Note: the PDK is modified. The flow below ran on IHP SG13G2 with a modified .lib file, in which the cells' delays, pin capacitances and power were randomly rescaled. The results are therefore not those of the original IHP SG13G2. The other PDK files (.lef, .gds, wire RC) are unchanged.

**config.mk**
```make
export PLATFORM = ihp-sg13g2
export DESIGN_NAME = ram_s1p_rr_arb
export DESIGN_NICKNAME = d
export VERILOG_FILES = /design/src/rtl/ram_s1p_rr_arb.sv
export SDC_FILE = /design/constraint.sdc
export NUM_CORES = 1
export LEC_CHECK = 0
export BUFFER_PORTS_ARGS = -buffer_cell sg13g2_buf_4
export CORE_MARGIN = 18
export CORE_UTILIZATION = 39
export CTS_CLUSTER_DIAMETER = 60
export CTS_CLUSTER_SIZE = 7
export DETAILED_ROUTE_END_ITERATION = 10
export LIB_FILES = /design/modified/sg13g2_stdcell_typ_1p20V_25C.lib
export PLACE_DENSITY_LB_ADDON = 0.15
export SYNTH_ARGS = -nofsm -noshare
export SYNTH_HDL_FRONTEND = slang
export SYNTH_HIERARCHICAL = 1
export SYNTH_SLANG_ARGS = --single-unit
```
**constraint.sdc**
```tcl
create_clock -name clk_i -period 0.9 [get_ports clk_i]
set_clock_uncertainty 0.2 [all_clocks]
set_input_delay 0.135 -clock clk_i [delete_from_list [all_inputs] [get_ports clk_i]]
set_output_delay 0.135 -clock clk_i [all_outputs]
set_load 0.05 [all_outputs]
```
**src/rtl/ram_s1p_rr_arb.sv**
```systemverilog
// Round-robin arbiter that serialises NUM_REQ requesters onto one single-port RAM.
// Read data returns one cycle after the grant and is routed back by a one-hot valid pulse.

module ram_s1p_rr_arb_chk #(
  parameter int NUM_REQ    = 2,
  parameter int ADDR_WIDTH = 8,
  parameter int PTR_W      = 1
) (
  input logic                                clk_i,
  input logic                                rstn_i,
  input logic [NUM_REQ-1:0]                  req_valid_i,
  input logic [NUM_REQ-1:0]                  req_we_i,
  input logic [NUM_REQ-1:0][ADDR_WIDTH-1:0]  req_addr_i,
  input logic                                gnt,
  input logic [PTR_W-1:0]                    gnt_idx,
  input logic [NUM_REQ-1:0]                  req_ready_o,
  input logic [NUM_REQ-1:0]                  rsp_valid_o
);

  a_valid_known: assert property (@(posedge clk_i) disable iff (!rstn_i)
    !$isunknown(req_valid_i));

  a_gnt_known: assert property (@(posedge clk_i) disable iff (!rstn_i)
    gnt |-> !$isunknown({req_we_i[gnt_idx], req_addr_i[gnt_idx]}));

  a_ready_onehot: assert property (@(posedge clk_i) disable iff (!rstn_i)
    $onehot0(req_ready_o) && ((req_ready_o & ~req_valid_i) == '0));

  a_rsp_onehot: assert property (@(posedge clk_i) disable iff (!rstn_i)
    $onehot0(rsp_valid_o));

endmodule

module ram_s1p_rr_arb #(
  parameter int  WORD_WIDTH = 8,
  parameter int  WORD_COUNT = 256,
  parameter int  NUM_REQ    = 2,
  localparam int ADDR_WIDTH = $clog2(WORD_COUNT)
) (
  input  logic                                clk_i,
  input  logic                                rstn_i,
  input  logic [NUM_REQ-1:0]                  req_valid_i,
  output logic [NUM_REQ-1:0]                  req_ready_o,
  input  logic [NUM_REQ-1:0]                  req_we_i,
  input  logic [NUM_REQ-1:0][ADDR_WIDTH-1:0]  req_addr_i,
  input  logic [NUM_REQ-1:0][WORD_WIDTH-1:0]  req_data_i,
  output logic [NUM_REQ-1:0]                  rsp_valid_o,
  output logic [WORD_WIDTH-1:0]               rsp_data_o,
  output logic                                ram_we_o,
  output logic [ADDR_WIDTH-1:0]               ram_addr_o,
  output logic [WORD_WIDTH-1:0]               ram_data_o,
  input  logic [WORD_WIDTH-1:0]               ram_data_i
);

  localparam int PTR_W = $clog2(NUM_REQ);

  logic [PTR_W-1:0]      ptr_r;
  logic [PTR_W-1:0]      ptr_nxt_s;
  logic [PTR_W-1:0]      scan_s;
  logic [PTR_W-1:0]      gnt_idx_s;
  logic                  gnt_found_s;
  logic                  gnt_s;
  logic [NUM_REQ-1:0]    ready_s;
  logic [NUM_REQ-1:0]    rsp_valid_r;
  logic [ADDR_WIDTH-1:0] addr_r;
  logic [WORD_WIDTH-1:0] data_r;

  // Round-robin scan: first valid requester at or after ptr_r, wrapping at NUM_REQ.
  always_comb begin
    gnt_found_s = 1'b0;
    gnt_idx_s   = ptr_r;
    scan_s      = ptr_r;
    for (int i = 0; i < NUM_REQ; i++) begin
      if (!gnt_found_s && req_valid_i[scan_s]) begin
        gnt_found_s = 1'b1;
        gnt_idx_s   = scan_s;
      end else begin
        gnt_found_s = gnt_found_s;
      end
      if (scan_s == PTR_W'(NUM_REQ - 1)) begin
        scan_s = '0;
      end else begin
        scan_s = scan_s + PTR_W'(1);
      end
    end
  end

  // Reset masks the grant so nothing is accepted while rstn_i is low.
  assign gnt_s = gnt_found_s & rstn_i;

  // Grant decode, RAM port mux (live on grant, held value otherwise) and pointer advance.
  always_comb begin
    ready_s    = '0;
    ram_we_o   = 1'b0;
    ram_addr_o = addr_r;
    ram_data_o = data_r;
    ptr_nxt_s  = ptr_r;
    if (gnt_s) begin
      ready_s[gnt_idx_s] = 1'b1;
      ram_we_o           = req_we_i[gnt_idx_s];
      ram_addr_o         = req_addr_i[gnt_idx_s];
      ram_data_o         = req_data_i[gnt_idx_s];
      if (gnt_idx_s == PTR_W'(NUM_REQ - 1)) begin
        ptr_nxt_s = '0;
      end else begin
        ptr_nxt_s = gnt_idx_s + PTR_W'(1);
      end
    end else begin
      ptr_nxt_s = ptr_r;
    end
  end

  // Pointer, held RAM port values and the one-cycle read response pulse.
  always_ff @(posedge clk_i or negedge rstn_i) begin
    if (!rstn_i) begin
      ptr_r       <= '0;
      addr_r      <= '0;
      data_r      <= '0;
      rsp_valid_r <= '0;
    end else begin
      ptr_r <= ptr_nxt_s;
      if (gnt_s) begin
        addr_r <= ram_addr_o;
        data_r <= ram_data_o;
      end
      rsp_valid_r <= (gnt_s && !ram_we_o) ? ready_s : '0;
    end
  end

  assign req_ready_o = ready_s;
  assign rsp_valid_o = rsp_valid_r;
  assign rsp_data_o  = ram_data_i;

  ram_s1p_rr_arb_chk #(
    .NUM_REQ    (NUM_REQ),
    .ADDR_WIDTH (ADDR_WIDTH),
    .PTR_W      (PTR_W)
  ) u_chk (
    .clk_i       (clk_i),
    .rstn_i      (rstn_i),
    .req_valid_i (req_valid_i),
    .req_we_i    (req_we_i),
    .req_addr_i  (req_addr_i),
    .gnt         (gnt_s),
    .gnt_idx     (gnt_idx_s),
    .req_ready_o (req_ready_o),
    .rsp_valid_o (rsp_valid_o)
  );

endmodule

```
**ihp-sg13g2_excerpts/config.mk**
```make
# From ihp-sg13g2/config.mk (excerpt)
# A value set with ?= is a default, which the design's own settings replace.
export DONT_USE_CELLS += \
sg13g2_lgcp_1 \
sg13g2_sighold \
sg13g2_slgcp_1 \
sg13g2_dfrbp_2
export IO_PLACER_V ?= Metal2
export IO_PLACER_H ?= Metal3
export CORE_MARGIN ?= 17.5
export PLACE_DENSITY ?= 0.65
export MIN_ROUTING_LAYER    ?= Metal2
export MAX_ROUTING_LAYER    ?= Metal5
```
**ihp-sg13g2_excerpts/tech.lef**
```lef
# From ihp-sg13g2/lef/sg13g2_tech.lef (excerpt)
LAYER Metal2
  TYPE ROUTING ;
  DIRECTION VERTICAL ;
  PITCH 0.48 ;
  WIDTH 0.20 ;
END Metal2
LAYER Metal3
  TYPE ROUTING ;
  DIRECTION HORIZONTAL ;
  PITCH 0.42 ;
  WIDTH 0.20 ;
END Metal3
LAYER Metal4
  TYPE ROUTING ;
  DIRECTION VERTICAL ;
  PITCH 0.48 ;
  WIDTH 0.20 ;
END Metal4
LAYER Metal5
  TYPE ROUTING ;
  DIRECTION HORIZONTAL ;
  PITCH 0.42 ;
  WIDTH 0.20 ;
END Metal5
# From ihp-sg13g2/lef/sg13g2_stdcell.lef (excerpt)
SITE CoreSite
  CLASS CORE ;
  SIZE 0.48 BY 3.78 ;
END CoreSite
```
**ihp-sg13g2_excerpts/setRC.tcl**
```tcl
# From ihp-sg13g2/setRC.tcl (excerpt)
# Resistance in kohm and capacitance in pF, per um of wire. Final timing uses extracted values instead.
set_layer_rc -layer Metal2 -resistance 2.53519E-03 -capacitance 1.69121E-04
set_layer_rc -layer Metal3 -resistance 1.54329E-03 -capacitance 1.82832E-04
set_layer_rc -layer Metal4 -resistance 6.31424E-04 -capacitance 1.66454E-04
set_layer_rc -layer Metal5 -resistance 6.84051E-04 -capacitance 8.57431E-05
set_wire_rc -signal -resistance 2.07259E-03 -capacitance 1.73072E-04
set_wire_rc -clock -resistance 2.48603E-03 -capacitance 1.44812E-04
```
**ihp-sg13g2_excerpts/modified/cells.lib**
```liberty
/* modified .lib: these are not the original PDK's values */
/* An excerpt, not the whole library; the values are the modified ones that the flow read. It holds,
   for a selection of cell families, the type with the most instances after synthesis of run 1. It
   also covers part of the worst setup path after synthesis of run 1. Some of that path's arcs have
   their delay table, with only the index points near the path's slews and loads. Further tables are
   examples, with their first few index points only. Other cells, attributes and tables are omitted.
   */
/* /design/modified/sg13g2_stdcell_typ_1p20V_25C.lib (modified) */
library (sg13g2_stdcell_typ_1p20V_25C) {
  delay_model : table_lookup;
  capacitive_load_unit (1,pf);
  leakage_power_unit : "1pW";
  time_unit : "1ns";
  voltage_unit : "1V";
  nom_voltage : 1.2;
  power_lut_template (POWER_7x7ds1) {
    variable_1 : input_transition_time;
    variable_2 : total_output_net_capacitance;
  }
  lu_table_template (TIMING_DELAY_7x7ds1) {
    variable_1 : input_net_transition;
    variable_2 : total_output_net_capacitance;
  }
  power_lut_template (passive_POWER_7x1ds1) {
    variable_1 : input_transition_time;
  }
  cell (sg13g2_a22oi_1) {
    area : 10.8486;
    cell_leakage_power : 187.468;
    pin (Y) {
      direction : "output";
      function : "!((A1*A2)+(B1*B2))";
      timing () {
        related_pin : "A1";
        timing_sense : negative_unate;
        timing_type : combinational;
        cell_rise (TIMING_DELAY_7x7ds1) {
          index_1 ("0.0186, 0.0966");
          index_2 ("0.001, 0.0234, 0.039");
          values ( \
            "0.0313637, 0.107619, 0.15993", \
            "0.0475762, 0.126936, 0.179464" \
          );
        }
      }
    }
    pin (A1) {
      direction : "input";
      capacitance : 0.00328983;
    }
    pin (A2) {
      direction : "input";
      capacitance : 0.00328143;
    }
    pin (B1) {
      direction : "input";
      capacitance : 0.00322014;
    }
    pin (B2) {
      direction : "input";
      capacitance : 0.00319631;
    }
  }
  cell (sg13g2_and2_1) {
    area : 9.072;
    cell_leakage_power : 163.756;
    pin (X) {
      direction : "output";
      function : "(A*B)";
      timing () {
        related_pin : "A";
        timing_sense : positive_unate;
        timing_type : combinational;
        cell_rise (TIMING_DELAY_7x7ds1) {
          index_1 ("0.0186, 0.0966, 0.174");
          index_2 ("0.001, 0.0234, 0.039");
          values ( \
            "0.0444193, 0.0905049, 0.119786", \
            "0.0659864, 0.112724, 0.141954", \
            "0.0801394, 0.127431, 0.156812" \
          );
        }
      }
    }
    pin (A) {
      direction : "input";
      capacitance : 0.00259341;
    }
    pin (B) {
      direction : "input";
      capacitance : 0.00258684;
    }
  }
  cell (sg13g2_buf_1) {
    area : 7.2576;
    cell_leakage_power : 196.364;
    pin (X) {
      direction : "output";
      function : "A";
      internal_power () {
        related_pin : "A";
        rise_power (POWER_7x7ds1) {
          index_1 ("0.0186, 0.0966, 0.174");
          index_2 ("0.001, 0.0234");
          values ( \
            "0.00565728, 0.00606318", \
            "0.00538862, 0.00572132", \
            "0.00542623, 0.00567029" \
          );
        }
      }
    }
    pin (A) {
      direction : "input";
      capacitance : 0.00224076;
    }
  }
  cell (sg13g2_buf_16) {
    area : 45.36;
    pin (X) {
      direction : "output";
      function : "A";
      timing () {
        related_pin : "A";
        timing_sense : positive_unate;
        timing_type : combinational;
        cell_fall (TIMING_DELAY_7x7ds1) {
          index_1 ("0.0186, 0.0966");
          index_2 ("0.001, 0.3744");
          values ( \
            "0.0391362, 0.0803272", \
            "0.0620973, 0.104091" \
          );
        }
      }
    }
    pin (A) {
      direction : "input";
      capacitance : 0.0168794;
    }
  }
  cell (sg13g2_buf_4) {
    area : 14.5152;
    pin (X) {
      direction : "output";
      function : "A";
      timing () {
        related_pin : "A";
        timing_sense : positive_unate;
        timing_type : combinational;
        cell_fall (TIMING_DELAY_7x7ds1) {
          index_1 ("0.0186, 0.0966");
          index_2 ("0.001, 0.0936");
          values ( \
            "0.0387157, 0.0785205", \
            "0.061904, 0.102334" \
          );
        }
      }
    }
    pin (A) {
      direction : "input";
      capacitance : 0.00366513;
    }
  }
  cell (sg13g2_dfrbpq_1) {
    area : 48.9888;
    cell_leakage_power : 704.512;
    pin (Q) {
      direction : "output";
      function : "IQ";
      timing () {
        related_pin : "CLK";
        timing_sense : non_unate;
        timing_type : rising_edge;
        cell_fall (TIMING_DELAY_7x7ds1) {
          index_1 ("0.0186, 0.0966");
          index_2 ("0.001, 0.0234");
          values ( \
            "0.121885, 0.165203", \
            "0.151596, 0.195014" \
          );
        }
      }
    }
    pin (CLK) {
      direction : "input";
      capacitance : 0.00276968;
      internal_power () {
        rise_power (passive_POWER_7x1ds1) {
          index_1 ("0.0186, 0.0966");
          values ( \
            "0.0133666, 0.0128992" \
          );
        }
      }
    }
    pin (D) {
      direction : "input";
      capacitance : 0.00141962;
    }
    pin (RESET_B) {
      direction : "input";
      capacitance : 0.00508666;
    }
    ff (IQ,IQN) {
      clear : "RESET_B'";
      clocked_on : "CLK";
      next_state : "D";
    }
  }
  cell (sg13g2_inv_1) {
    area : 5.4432;
    cell_leakage_power : 52.2927;
    pin (Y) {
      direction : "output";
      function : "!(A)";
      timing () {
        related_pin : "A";
        timing_sense : negative_unate;
        timing_type : combinational;
        cell_rise (TIMING_DELAY_7x7ds1) {
          index_1 ("0.0186, 0.0966, 0.174");
          index_2 ("0.001, 0.0234");
          values ( \
            "0.0180969, 0.0747093", \
            "0.0350534, 0.112094", \
            "0.0435242, 0.141706" \
          );
        }
      }
    }
    pin (A) {
      direction : "input";
      capacitance : 0.00341227;
    }
  }
  cell (sg13g2_nand2b_1) {
    area : 9.072;
    pin (Y) {
      direction : "output";
      function : "!(!A_N*B)";
      timing () {
        related_pin : "A_N";
        timing_sense : positive_unate;
        timing_type : combinational;
        cell_fall (TIMING_DELAY_7x7ds1) {
          index_1 ("0.0186, 0.0966");
          index_2 ("0.001, 0.0234");
          values ( \
            "0.0526263, 0.133296", \
            "0.0796808, 0.160849" \
          );
        }
      }
    }
    pin (A_N) {
      direction : "input";
      capacitance : 0.00215249;
    }
    pin (B) {
      direction : "input";
      capacitance : 0.00290436;
    }
  }
  cell (sg13g2_nand3_1) {
    area : 9.072;
    cell_leakage_power : 149.958;
    pin (Y) {
      direction : "output";
      function : "!(A*B*C)";
      timing () {
        related_pin : "B";
        timing_sense : negative_unate;
        timing_type : combinational;
        cell_fall (TIMING_DELAY_7x7ds1) {
          index_1 ("0.0186, 0.0966");
          index_2 ("0.039, 0.0648, 0.108");
          values ( \
            "0.236581, 0.365744, 0.581626", \
            "0.265889, 0.395204, 0.611516" \
          );
        }
      }
      timing () {
        related_pin : "C";
        timing_sense : negative_unate;
        timing_type : combinational;
        cell_rise (TIMING_DELAY_7x7ds1) {
          index_1 ("0.0186, 0.0966");
          index_2 ("0.001, 0.0234");
          values ( \
            "0.0263647, 0.080551", \
            "0.051873, 0.117257" \
          );
        }
      }
      internal_power () {
        related_pin : "C";
        rise_power (POWER_7x7ds1) {
          index_1 ("0.0186, 0.0966, 0.174");
          index_2 ("0.001, 0.0234");
          values ( \
            "0.00251464, 0.00252738", \
            "0.00228763, 0.0024133", \
            "0.00235167, 0.002353" \
          );
        }
      }
    }
    pin (A) {
      direction : "input";
      capacitance : 0.00276458;
    }
    pin (B) {
      direction : "input";
      capacitance : 0.00288911;
    }
    pin (C) {
      direction : "input";
      capacitance : 0.00286;
    }
  }
  cell (sg13g2_nor2b_1) {
    area : 9.072;
    cell_leakage_power : 214.926;
    pin (Y) {
      direction : "output";
      function : "!(A+!B_N)";
      timing () {
        related_pin : "A";
        timing_sense : negative_unate;
        timing_type : combinational;
        cell_rise (TIMING_DELAY_7x7ds1) {
          index_1 ("0.0186, 0.0966, 0.174");
          index_2 ("0.001, 0.0234");
          values ( \
            "0.0296705, 0.141194", \
            "0.0489334, 0.170822", \
            "0.0593177, 0.198914" \
          );
        }
      }
    }
    pin (A) {
      direction : "input";
      capacitance : 0.00301118;
    }
    pin (B_N) {
      direction : "input";
      capacitance : 0.00233391;
    }
  }
  cell (sg13g2_o21ai_1) {
    area : 9.072;
    cell_leakage_power : 145.636;
    pin (Y) {
      direction : "output";
      function : "!((A1+A2)*B1)";
      timing () {
        related_pin : "A1";
        timing_sense : negative_unate;
        timing_type : combinational;
        cell_rise (TIMING_DELAY_7x7ds1) {
          index_1 ("0.0186, 0.0966");
          index_2 ("0.001, 0.0234, 0.039");
          values ( \
            "0.0608258, 0.203501, 0.301195", \
            "0.086767, 0.232989, 0.330942" \
          );
        }
      }
    }
    pin (A1) {
      direction : "input";
      capacitance : 0.00337155;
    }
    pin (A2) {
      direction : "input";
      capacitance : 0.0033406;
    }
    pin (B1) {
      direction : "input";
      capacitance : 0.00320963;
    }
  }
}
```
# results with the modified .lib
======== Yosys cells after proc, flatten, opt, wreduce, memory -nomap -nowiden ========
Cells that the tools add are included.
word-level totals
  register bits after elaboration ......... 19
  bits of input ports ..................... 46
  output and inout port bits .............. 29
  logic and storage cells ................. 38
operators by class
  $add $sub $neg .......................... 2
  magnitude comparators ................... 4
  muxes and demuxes ....................... 22
  bitwise logic cells ..................... 1
  reductions and logical operators ........ 5
operator list
  operator               count
  $mux W8                6
  $mux W1                13
  $lt A1 B2 Y1 const B   3
  $mux W2                2
  $logic_and A1 B1 Y1    3
  $add A1 B1 Y1 const B  2
  $logic_not A1 Y1       2
  $and A1 B1 Y1          1
  $demux W1 S1           1
  $ge A1 B1 Y1 const B   1

======== Depth between registers and ports, before layout ========
Gate-level depths: netlist of run 1.
  depth after elaboration ................. 12
  gate-level depth with buffers ........... 5
  gate-level depth less buffers ........... 3

======== Worst setup path after synthesis of run 1 ========
OpenSTA, ideal clock, no wires.
  path kind ............................... flip-flop to output port
  start ................................... register ptr_r
  end ..................................... output port ram_addr_o[0]
  arrival time ............................ 638 ps
  path slack .............................. -73 ps
  stages on the path, launching flop included .. 6
  buffers on the path ..................... 2
  path through ............................ dfrbpq_1 nand2b_1 buf_4 buf_16 nand3_1 nand3_1
on the way
  word-level cells in the longest chain between the ends .. 9
  elaborated cells between the ends (all ways) .. 15
ends and longest elaborated chain
  item                                                               line    RTL
  from (decl)                                                        57      logic [PTR_W-1:0] ptr_r;
  from (signal assigned)                                             121     ptr_r <= ptr_nxt_s;
  $add A1 B1 Y1 or $mux W1 (tied branches)                           83, 74
  $mux W1, on equally long branches                                  80, 74
  $mux W1 (not written as such)                                      74      if (!gnt_found_s && req_valid_i[scan_s]) begin
  $mux W1 (not written as such) or $logic_not A1 Y1 (tied branches)  74
  $logic_and A1 B1 Y1                                                74
  $mux W1                                                            74
  $mux W8 (not written as such) (2 in a row)                         101     ram_addr_o = req_addr_i[gnt_idx_s];
  $mux W8 (*)                                                        98      if (gnt_s) begin
  to (decl)                                                          50      output logic [ADDR_WIDTH-1:0] ram_addr_o,
Every way passes the cells marked *; elsewhere a longest branch is shown, timed or not. The select of a mux whose other input is x is not followed.

======== Worst setup path in the final report of run 1 ========
  start ................................... register ptr_r
  end ..................................... output port ram_data_o[4]
on the way
  word-level cells in the longest chain between the ends .. 9
  elaborated cells between the ends (all ways) .. 15
ends and longest elaborated chain
  item                                                               line    RTL
  $add A1 B1 Y1 or $mux W1 (tied branches)                           83, 74
  $mux W1, on equally long branches                                  80, 74
  $mux W1 (not written as such)                                      74
  $mux W1 (not written as such) or $logic_not A1 Y1 (tied branches)  74
  $logic_and A1 B1 Y1                                                74
  $mux W1                                                            74
  $mux W8 (not written as such) (2 in a row)                         102     ram_data_o = req_data_i[gnt_idx_s];
  $mux W8 (*)                                                        98
  to (decl)                                                          51      output logic [WORD_WIDTH-1:0] ram_data_o,
Marks and branches as above.

======== The excerpt's cells in the synthesized netlist of run 1 ========
instances and area
  cell             count  area (um^2)
  nand3_1          66     598.8
  dfrbpq_1         19     930.8
  buf_1            8      58.1
  and2_1           4      36.3
  buf_4            3      43.5
  nor2b_1          2      18.1
  buf_16           1      45.4
  a22oi_1          1      10.8
  nand2b_1         1      9.1
  o21ai_1          1      9.1
  inv_1            1      5.4
  other types (4)  23     270.3
  all cells        130    2035.7

======== Cell delays on the worst setup path before layout of run 1 ========
OpenSTA, ideal clock, no wires.
start of the path
  path kind ............................... flip-flop to output port
  clock arrival at the launching flip-flop .. 0.0000 ns
arc by arc
  cell      pins      edge in and out  slew at the input (ns)  fanout  load (pF)  arc delay (ns)
  dfrbpq_1  CLK -> Q  rise -> fall     0.0000                  3       0.0105     0.1332
  nand2b_1  A_N -> Y  fall -> fall     0.0330                  1       0.0035     0.0667
  buf_4     A -> X    fall -> fall     0.0306                  9       0.0383     0.0584
  buf_16    A -> X    fall -> fall     0.0272                  10      0.0274     0.0446
  nand3_1   C -> Y    fall -> rise     0.0133                  2       0.0060     0.0365
  nand3_1   B -> Y    rise -> fall     0.0360                  1       0.0500     0.2982
end of the path
  arrival time ............................ 0.6375 ns
  data required time ...................... 0.5650 ns
  path slack .............................. -0.0725 ns

# results with the modified .lib
==> flow_summary.json, run 1 <==
{
  "slew_viol_final": 0,
  "wl_per_cell_um": 23.9,
  "outcome": "finished with violations",
  "required_ns": 0.56,
  "relSlewSlack": 0.943,
  "via_per_inst": 5.35,
  "fmax_mhz": 992,
  "synth_compound_area_frac": 0.00979,
  "rsz0062_at_grt": "true",
  "fp.dieArea_um2": 11700,
  "fp-row-count": 18,
  "hold_viol": 6,
  "grt_max_degree": 9,
  "finalSetupViolCount": 19,
  "synth_flop_cell": "dfrbpq_1",
  "clockBufferDepth": 2,
  "dr_total_vias": 1358,
  "synth_area_per_cell_um2": 15.7,
  "ys_seq_area_frac": 0.457,
  "drv_fanout": 0,
  "finalWeightedCongestion": 0.502,
  "whs_ns": -0.0271,
  "violations": "hold timing, setup timing",
  "overflow": 0,
  "portBuffers": 58,
  "clockRootBuffer": "buf_4",
  "cts_tree": "built",
  "final_nets": 301,
  "cts_buffers": 5,
  "grt_usage": 0.0729,
  "switching_power_uw": 640,
  "grt_pass1_wl_mm": 9.45,
  "intPower_uw": 2170,
  "syn-num-nets": 176,
  "period_share": 1.12,
  "path_class": "reg2out",
  "hold_class": "in2reg",
  "pwr-share-clk": 0.148,
  "wl_mm": 6.06,
  "dieHeight_um": 108,
  "drt_iter0_drc": 173,
  "antenna_found_initial": 0,
  "synthTopCellsByCount": "nand3_1 (66), dfrbpq_1 (19), nand2_2 (10)",
  "syn_to_final_growth_pct": 73.4,
  "crit_arrival_ns": 0.67,
  "die_w_um": 108,
  "power_uw": 2810,
  "drv_cap": 0,
  "insertion_delay_ns": 0.11,
  "tightest_slew_ns": 0.142,
  "path_clk_slew_ns": 0.03,
  "cts_max_level": 2,
  "yosysTopAreaCellShare": 0.457,
  "crit_path_max_fanout": 7,
  "antenna_left": 0,
  "first_pass_iters": 5,
  "ys_warn_count": 3,
  "place_ws_ns": -0.0184,
  "placed_cell_area_um2": 2900,
  "p_seq_frac": 0.560,
  "yosysTopAreaCell": "dfrbpq_1",
  "initial_core_util": 0.416,
  "finalInstanceArea_um2": 3530,
  "ioPinCount": 75,
  "synth.cell_area_um2": 2040,
  "synth_cell_types": 15,
  "drcViolationCount": 0,
  "yosys.area_share.xor_xnor": 0,
  "grt_pass1_vias": 1399,
  "switching_share": 0.228,
  "cp-end-kind": "primary output",
  "syn_inst": 130,
  "setup_ws_ns": -0.108,
  "power.density_nw_per_um2": 796,
  "top_layer": "Metal4",
  "leakage_uw": 0.199,
  "synth.area.mux_share": 0,
  "wl_metal3_mm": 2.31,
  "cts_sinks": 19,
  "synth_area_leaders": "dfrbpq_1 (46%), nand3_1 (29%), nand2_2 (5.3%)",
  "wl_metal2_mm": 3.54,
  "layout-drive-gt1-share": 0.390,
  "synth_comb_area_leader": "simple AND/OR/NAND/NOR gates",
  "num_tap_cells": 0,
  "comb_power_share": 0.292,
  "dpl.hpwl_mm": 4.26,
  "diodes": 0,
  "post-synth-top-count-cell": "nand3_1",
  "wl_metal4_um": 205,
  "hold_buffers": 2,
  "vdd_drop_max_v": 0.00540,
  "fin_crit_ns": 1.01,
  "synth_simple_gate_area_frac": 0.407,
  "cp-start-kind": "register",
  "coreArea_um2": 4900,
  "synth-seq-cells": 19,
  "utilization": 0.721
}
==> power by group through the flow <==
stage	Clock (uW)	Sequential, uW	Combinational [uW]
global placement	0	1580	703
floorplan	0	1580	448
finish	415	1570	820
global route	466	1580	873
CTS	427	1570	793
detailed placement	0	1580	714
==> registers in the layout, indices dropped and copies added, names as in the netlist <==
register,cells
data_r,8
addr_r,8
ptr_r,1
rsp_valid_o,2
==> logic make-up after synthesis <==
family,Yosys count
buffers and inverters,18
DFF,19
and+or+nand+nor,91
AOI/OAI and AO/OA,2
==> area by class of cell <==
cell class | instances | area, um2
clock buffers | 6 | 81.6
flip-flops and latches | 19 | 933
repair buffers | 135 | 1660
inverters | 1 | 5.44
multi-input cells | 93 | 853
fillers | 231 | 1370
==> critical path, cell delays in order (launching register included) <==
cell      delay [ns]
dfrbpq_2        0.15
nand2b_1        0.07
buf_8           0.05
buf_16          0.04
buf_1           0.04
nand3_1         0.09
nand3_1         0.05
buf_4           0.08
==> cell usage in the layout (no fill, tap or decap) <==
cell type / n
and2_1: 2
dfrbpq_2: 1
buf_8: 12
buf_2: 12
nand3_1: 66
o21ai_1: 1
inv_1: 1
nand2_1: 8
buf_4: 61
nand2_2: 10
nor2b_1: 2
buf_16: 1
dlygate4sd3_1: 2
and2_2: 2
buf_1: 53
nand2b_1: 1
dfrbpq_1: 18
a22oi_1: 1
==> metal layers <==
metal | global-route usage | vias up
Metal5 | 0 | -
Metal4 | 0.00322 | 0
Metal3 | 0.0952 | 40
Metal2 | 0.209 | 601
Metal1 | - | 717
==> metrics by stage <==
| stage | std cells | hold WS (ns) | setup TNS, ns |
|---|---|---|---|
| floorplan | 130 | -0.0228 | -0.702 |
| finish | 254 | -0.0271 | -1.23 |
| global route | 254 | -0.0318 | -2.16 |
| CTS | 238 | -0.0313 | -0.907 |
| detailed placement | 193 | 0.0264 | -0.0524 |
| global placement | 193 | 0.0260 | -0.00494 |
==> worst paths after layout <==
| kind | start | endpoint | slack, ns | depth (start not counted) |
|---|---|---|---|---|
| hold reg to reg | data_r[1] | data_r[1] | 0.05 | 2 |
| hold / removal | req_data_i[5] | data_r[5] | -0.03 | 3 |
| setup / recovery | ptr_r | ram_data_o[4] | -0.11 | 7 |
| min in group asynchronous | rstn_i | data_r[3] | 0.02 | 2 |
| max in group asynchronous | rstn_i | addr_r[6] | 0.31 | 3 |
| setup reg to reg | ptr_r | data_r[3] | -0.07 | 11 |
==> timing repair <==
action                                  4_1_cts  5_1_grt
endpoints found under the hold margin        12        4
setup buffers                                37       19
endpoints found under the setup margin       19       20
pin swaps                                     4        9
resized for setup                            10       13
No activity file was read; power rests on OpenSTA's default activity.
==> run 2, diff against run 1 <==
--- a/config.mk
+++ b/config.mk
@@ -7,12 +7,13 @@
 export LEC_CHECK = 0
 export BUFFER_PORTS_ARGS = -buffer_cell sg13g2_buf_4
 export CORE_MARGIN = 18
-export CORE_UTILIZATION = 39
+export CORE_UTILIZATION = 45
 export CTS_CLUSTER_DIAMETER = 60
 export CTS_CLUSTER_SIZE = 7
 export DETAILED_ROUTE_END_ITERATION = 10
 export LIB_FILES = /design/modified/sg13g2_stdcell_typ_1p20V_25C.lib
 export PLACE_DENSITY_LB_ADDON = 0.15
+export SKIP_LAST_GASP = 1
 export SYNTH_ARGS = -nofsm -noshare
 export SYNTH_HDL_FRONTEND = slang
 export SYNTH_HIERARCHICAL = 1
# results with the modified .lib
==> run 2 against run 1 <==
  * Die area is 9.0% lower
  * Cell count is 15% higher
  * Sequential power hardly changed
  * First-iteration DRC count is 29% lower
  * Core utilization is 15 points higher
  * Combinational power is 8.4% higher
  * Clock power is 22% lower
  * Sequential share of layout area is 1.5 points lower
  * The flow finishes with violations (setup timing)
  * Maximum frequency is 6.1% lower
  * Routed wire length is 29% higher
==> flow_summary.json, run 2 (synthesis gave the netlist of run 1 again) <==
{
  "cts_tree": "built",
  "slew_viol_final": 0,
  "syn_to_final_growth_pct": 84.1,
  "clockRootBuffer": "buf_2",
  "pwr-share-clk": 0.116,
  "fmax_mhz": 931,
  "drcViolationCount": 0,
  "wl_metal2_mm": 4.30,
  "whs_ns": 0.0128,
  "cts_max_level": 2,
  "fin_crit_ns": 1.07,
  "portBuffers": 58,
  "grt_pass1_wl_mm": 10.7,
  "dpl.hpwl_mm": 4.85,
  "power.density_nw_per_um2": 743,
  "final_nets": 338,
  "finalSetupViolCount": 20,
  "finalWeightedCongestion": 0.515,
  "crit_start": "ptr_r",
  "path_class": "reg2reg",
  "cp_cell_sequence": "nand2b_2 -> buf_2 -> buf_2 -> nand3_1 -> buf_1 -> buf_1 -> buf_1 -> buf_1 -> buf_1 -> buf_1 -> buf_1 -> nand3_1",
  "diodes": 0,
  "cpMostUsedCell": "buf_1",
  "grt_usage": 0.0933,
  "insertion_delay_ns": 0.11,
  "rr_startpoint": "ptr_r",
  "antenna_left": 0,
  "crit_path_max_fanout": 3,
  "rsz0062_at_grt": "true",
  "drv_cap": 0,
  "wl_metal4_um": 754,
  "via_per_inst": 5.77,
  "crit_arrival_ns": 0.89,
  "switching_power_uw": 684,
  "grt_max_degree": 9,
  "comb_power_share": 0.319,
  "violations": "setup timing",
  "grt_pass1_vias": 1561,
  "hold_class": "in2reg",
  "ioPinCount": 75,
  "leakage_uw": 0.134,
  "vdd_drop_max_v": 0.00701,
  "outcome": "finished with violations",
  "initial_core_util": 0.475,
  "switching_share": 0.246,
  "wl_metal3_mm": 2.78,
  "dieHeight_um": 103,
  "dr_total_vias": 1678,
  "fp-row-count": 17,
  "cts_buffers": 5,
  "clockBufferDepth": 2,
  "min_from": "req_addr_i[6]",
  "intPower_uw": 2100,
  "period_share": 1.19,
  "relSlewSlack": 0.945,
  "antenna_found_initial": 0,
  "hold_viol": 0,
  "crit_path_top_delay_cell": "dfrbpq_2",
  "die_w_um": 103,
  "layout-drive-gt1-share": 0.333,
  "num_tap_cells": 0,
  "coreArea_um2": 4290,
  "wl_per_cell_um": 27.0,
  "wl_mm": 7.85,
  "max_stage_delay_ns": 0.16,
  "tightest_slew_ns": 0.137,
  "place_ws_ns": -0.0306,
  "cp-start-kind": "register",
  "final_common_cell": "buf_1",
  "first_pass_iters": 4,
  "required_ns": 0.72,
  "overflow": 0,
  "setup_ws_ns": -0.174,
  "cts_sinks": 19,
  "path_clk_slew_ns": 0.04,
  "p_seq_frac": 0.565,
  "cp-end-kind": "register",
  "drv_fanout": 0,
  "layout_common_cells": "buf_1 (94), nand3_1 (66), buf_4 (58), dfrbpq_1 (18)",
  "fp.dieArea_um2": 10700,
  "fin_setup_tns_ns": -2.04,
  "drt_iter0_drc": 122
}
run 2: cell count changes in the layout (fill, tap and decap cells not counted):
| cell | previous run | this run |
|---|---|---|
| nand2b_1 | 1 | 0 |
| buf_16 | 1 | 0 |
| nand2_1 | 8 | 7 |
| nand2_2 | 10 | 11 |
| buf_1 | 53 | 94 |
| nand2b_2 | 0 | 1 |
| buf_4 | 61 | 58 |
run 2: stage by stage:
stage | cell area [um2] | util | instances | total power [uW]
after floorplan | 2040 | - | 130 | 2030
after global placement | 3150 | 0.735 | 233 | 2310
after detailed placement | 3150 | 0.735 | 233 | 2330
after CTS | 3590 | 0.836 | 281 | 2690
after global routing | 3750 | 0.874 | 291 | 2870
final | 3750 | 0.874 | 291 | 2790
run 2: worst paths after layout:
check | end | slack (ns) | depth (start not counted)
min | addr_r[6] | 0.01 | 4
min in group asynchronous | addr_r[6] | 0.09 | 2
min reg2reg | data_r[6] | 0.09 | 3
max in group asynchronous | addr_r[7] | 0.26 | 3
max reg2reg | data_r[3] | -0.17 | 12
max | data_r[3] | -0.17 | 12
run 2: area by class of cell:
cell class	count	area [um2]
repair buffers	172	1890
clock buffers	6	54.4
flip-flops and latches	19	933
multi-input cells	93	862
inverters	1	5.44
fillers	125	539
run 2: routing by layer:
metal,global-route usage,vias up,share of wire
Metal1,-,787,-
Metal2,0.266,779,0.55
Metal3,0.120,110,0.35
Metal4,0.00969,2,0.096
Metal5,0,-,0.0010
run 2: power by group through the flow:
stage	Combinational, uW	Clock [uW]	Sequential [uW]
final	889	323	1570
after global routing	936	356	1580
after CTS	808	312	1570
after detailed placement	744	0	1580
after global placement	725	0	1580
after floorplan	448	0	1580
run 2: timing repair:
item | 4_1_cts | 5_1_grt
setup buffers | 44 | 20
resized for setup | 8 | 14
hold endpoints to repair | 3 | 0
endpoints found under the setup margin | 19 | 22
cloned | 0 | 0
pin swaps | 11 | 19
hold buffers | 2 | 0
run 2: worst max-delay path, delay by kind of cell, from the launching register on:
kind | cells | cell delay, ns
simple gates | 3 | 0.21
flops | 1 | 0.16
buf+inv | 9 | 0.42
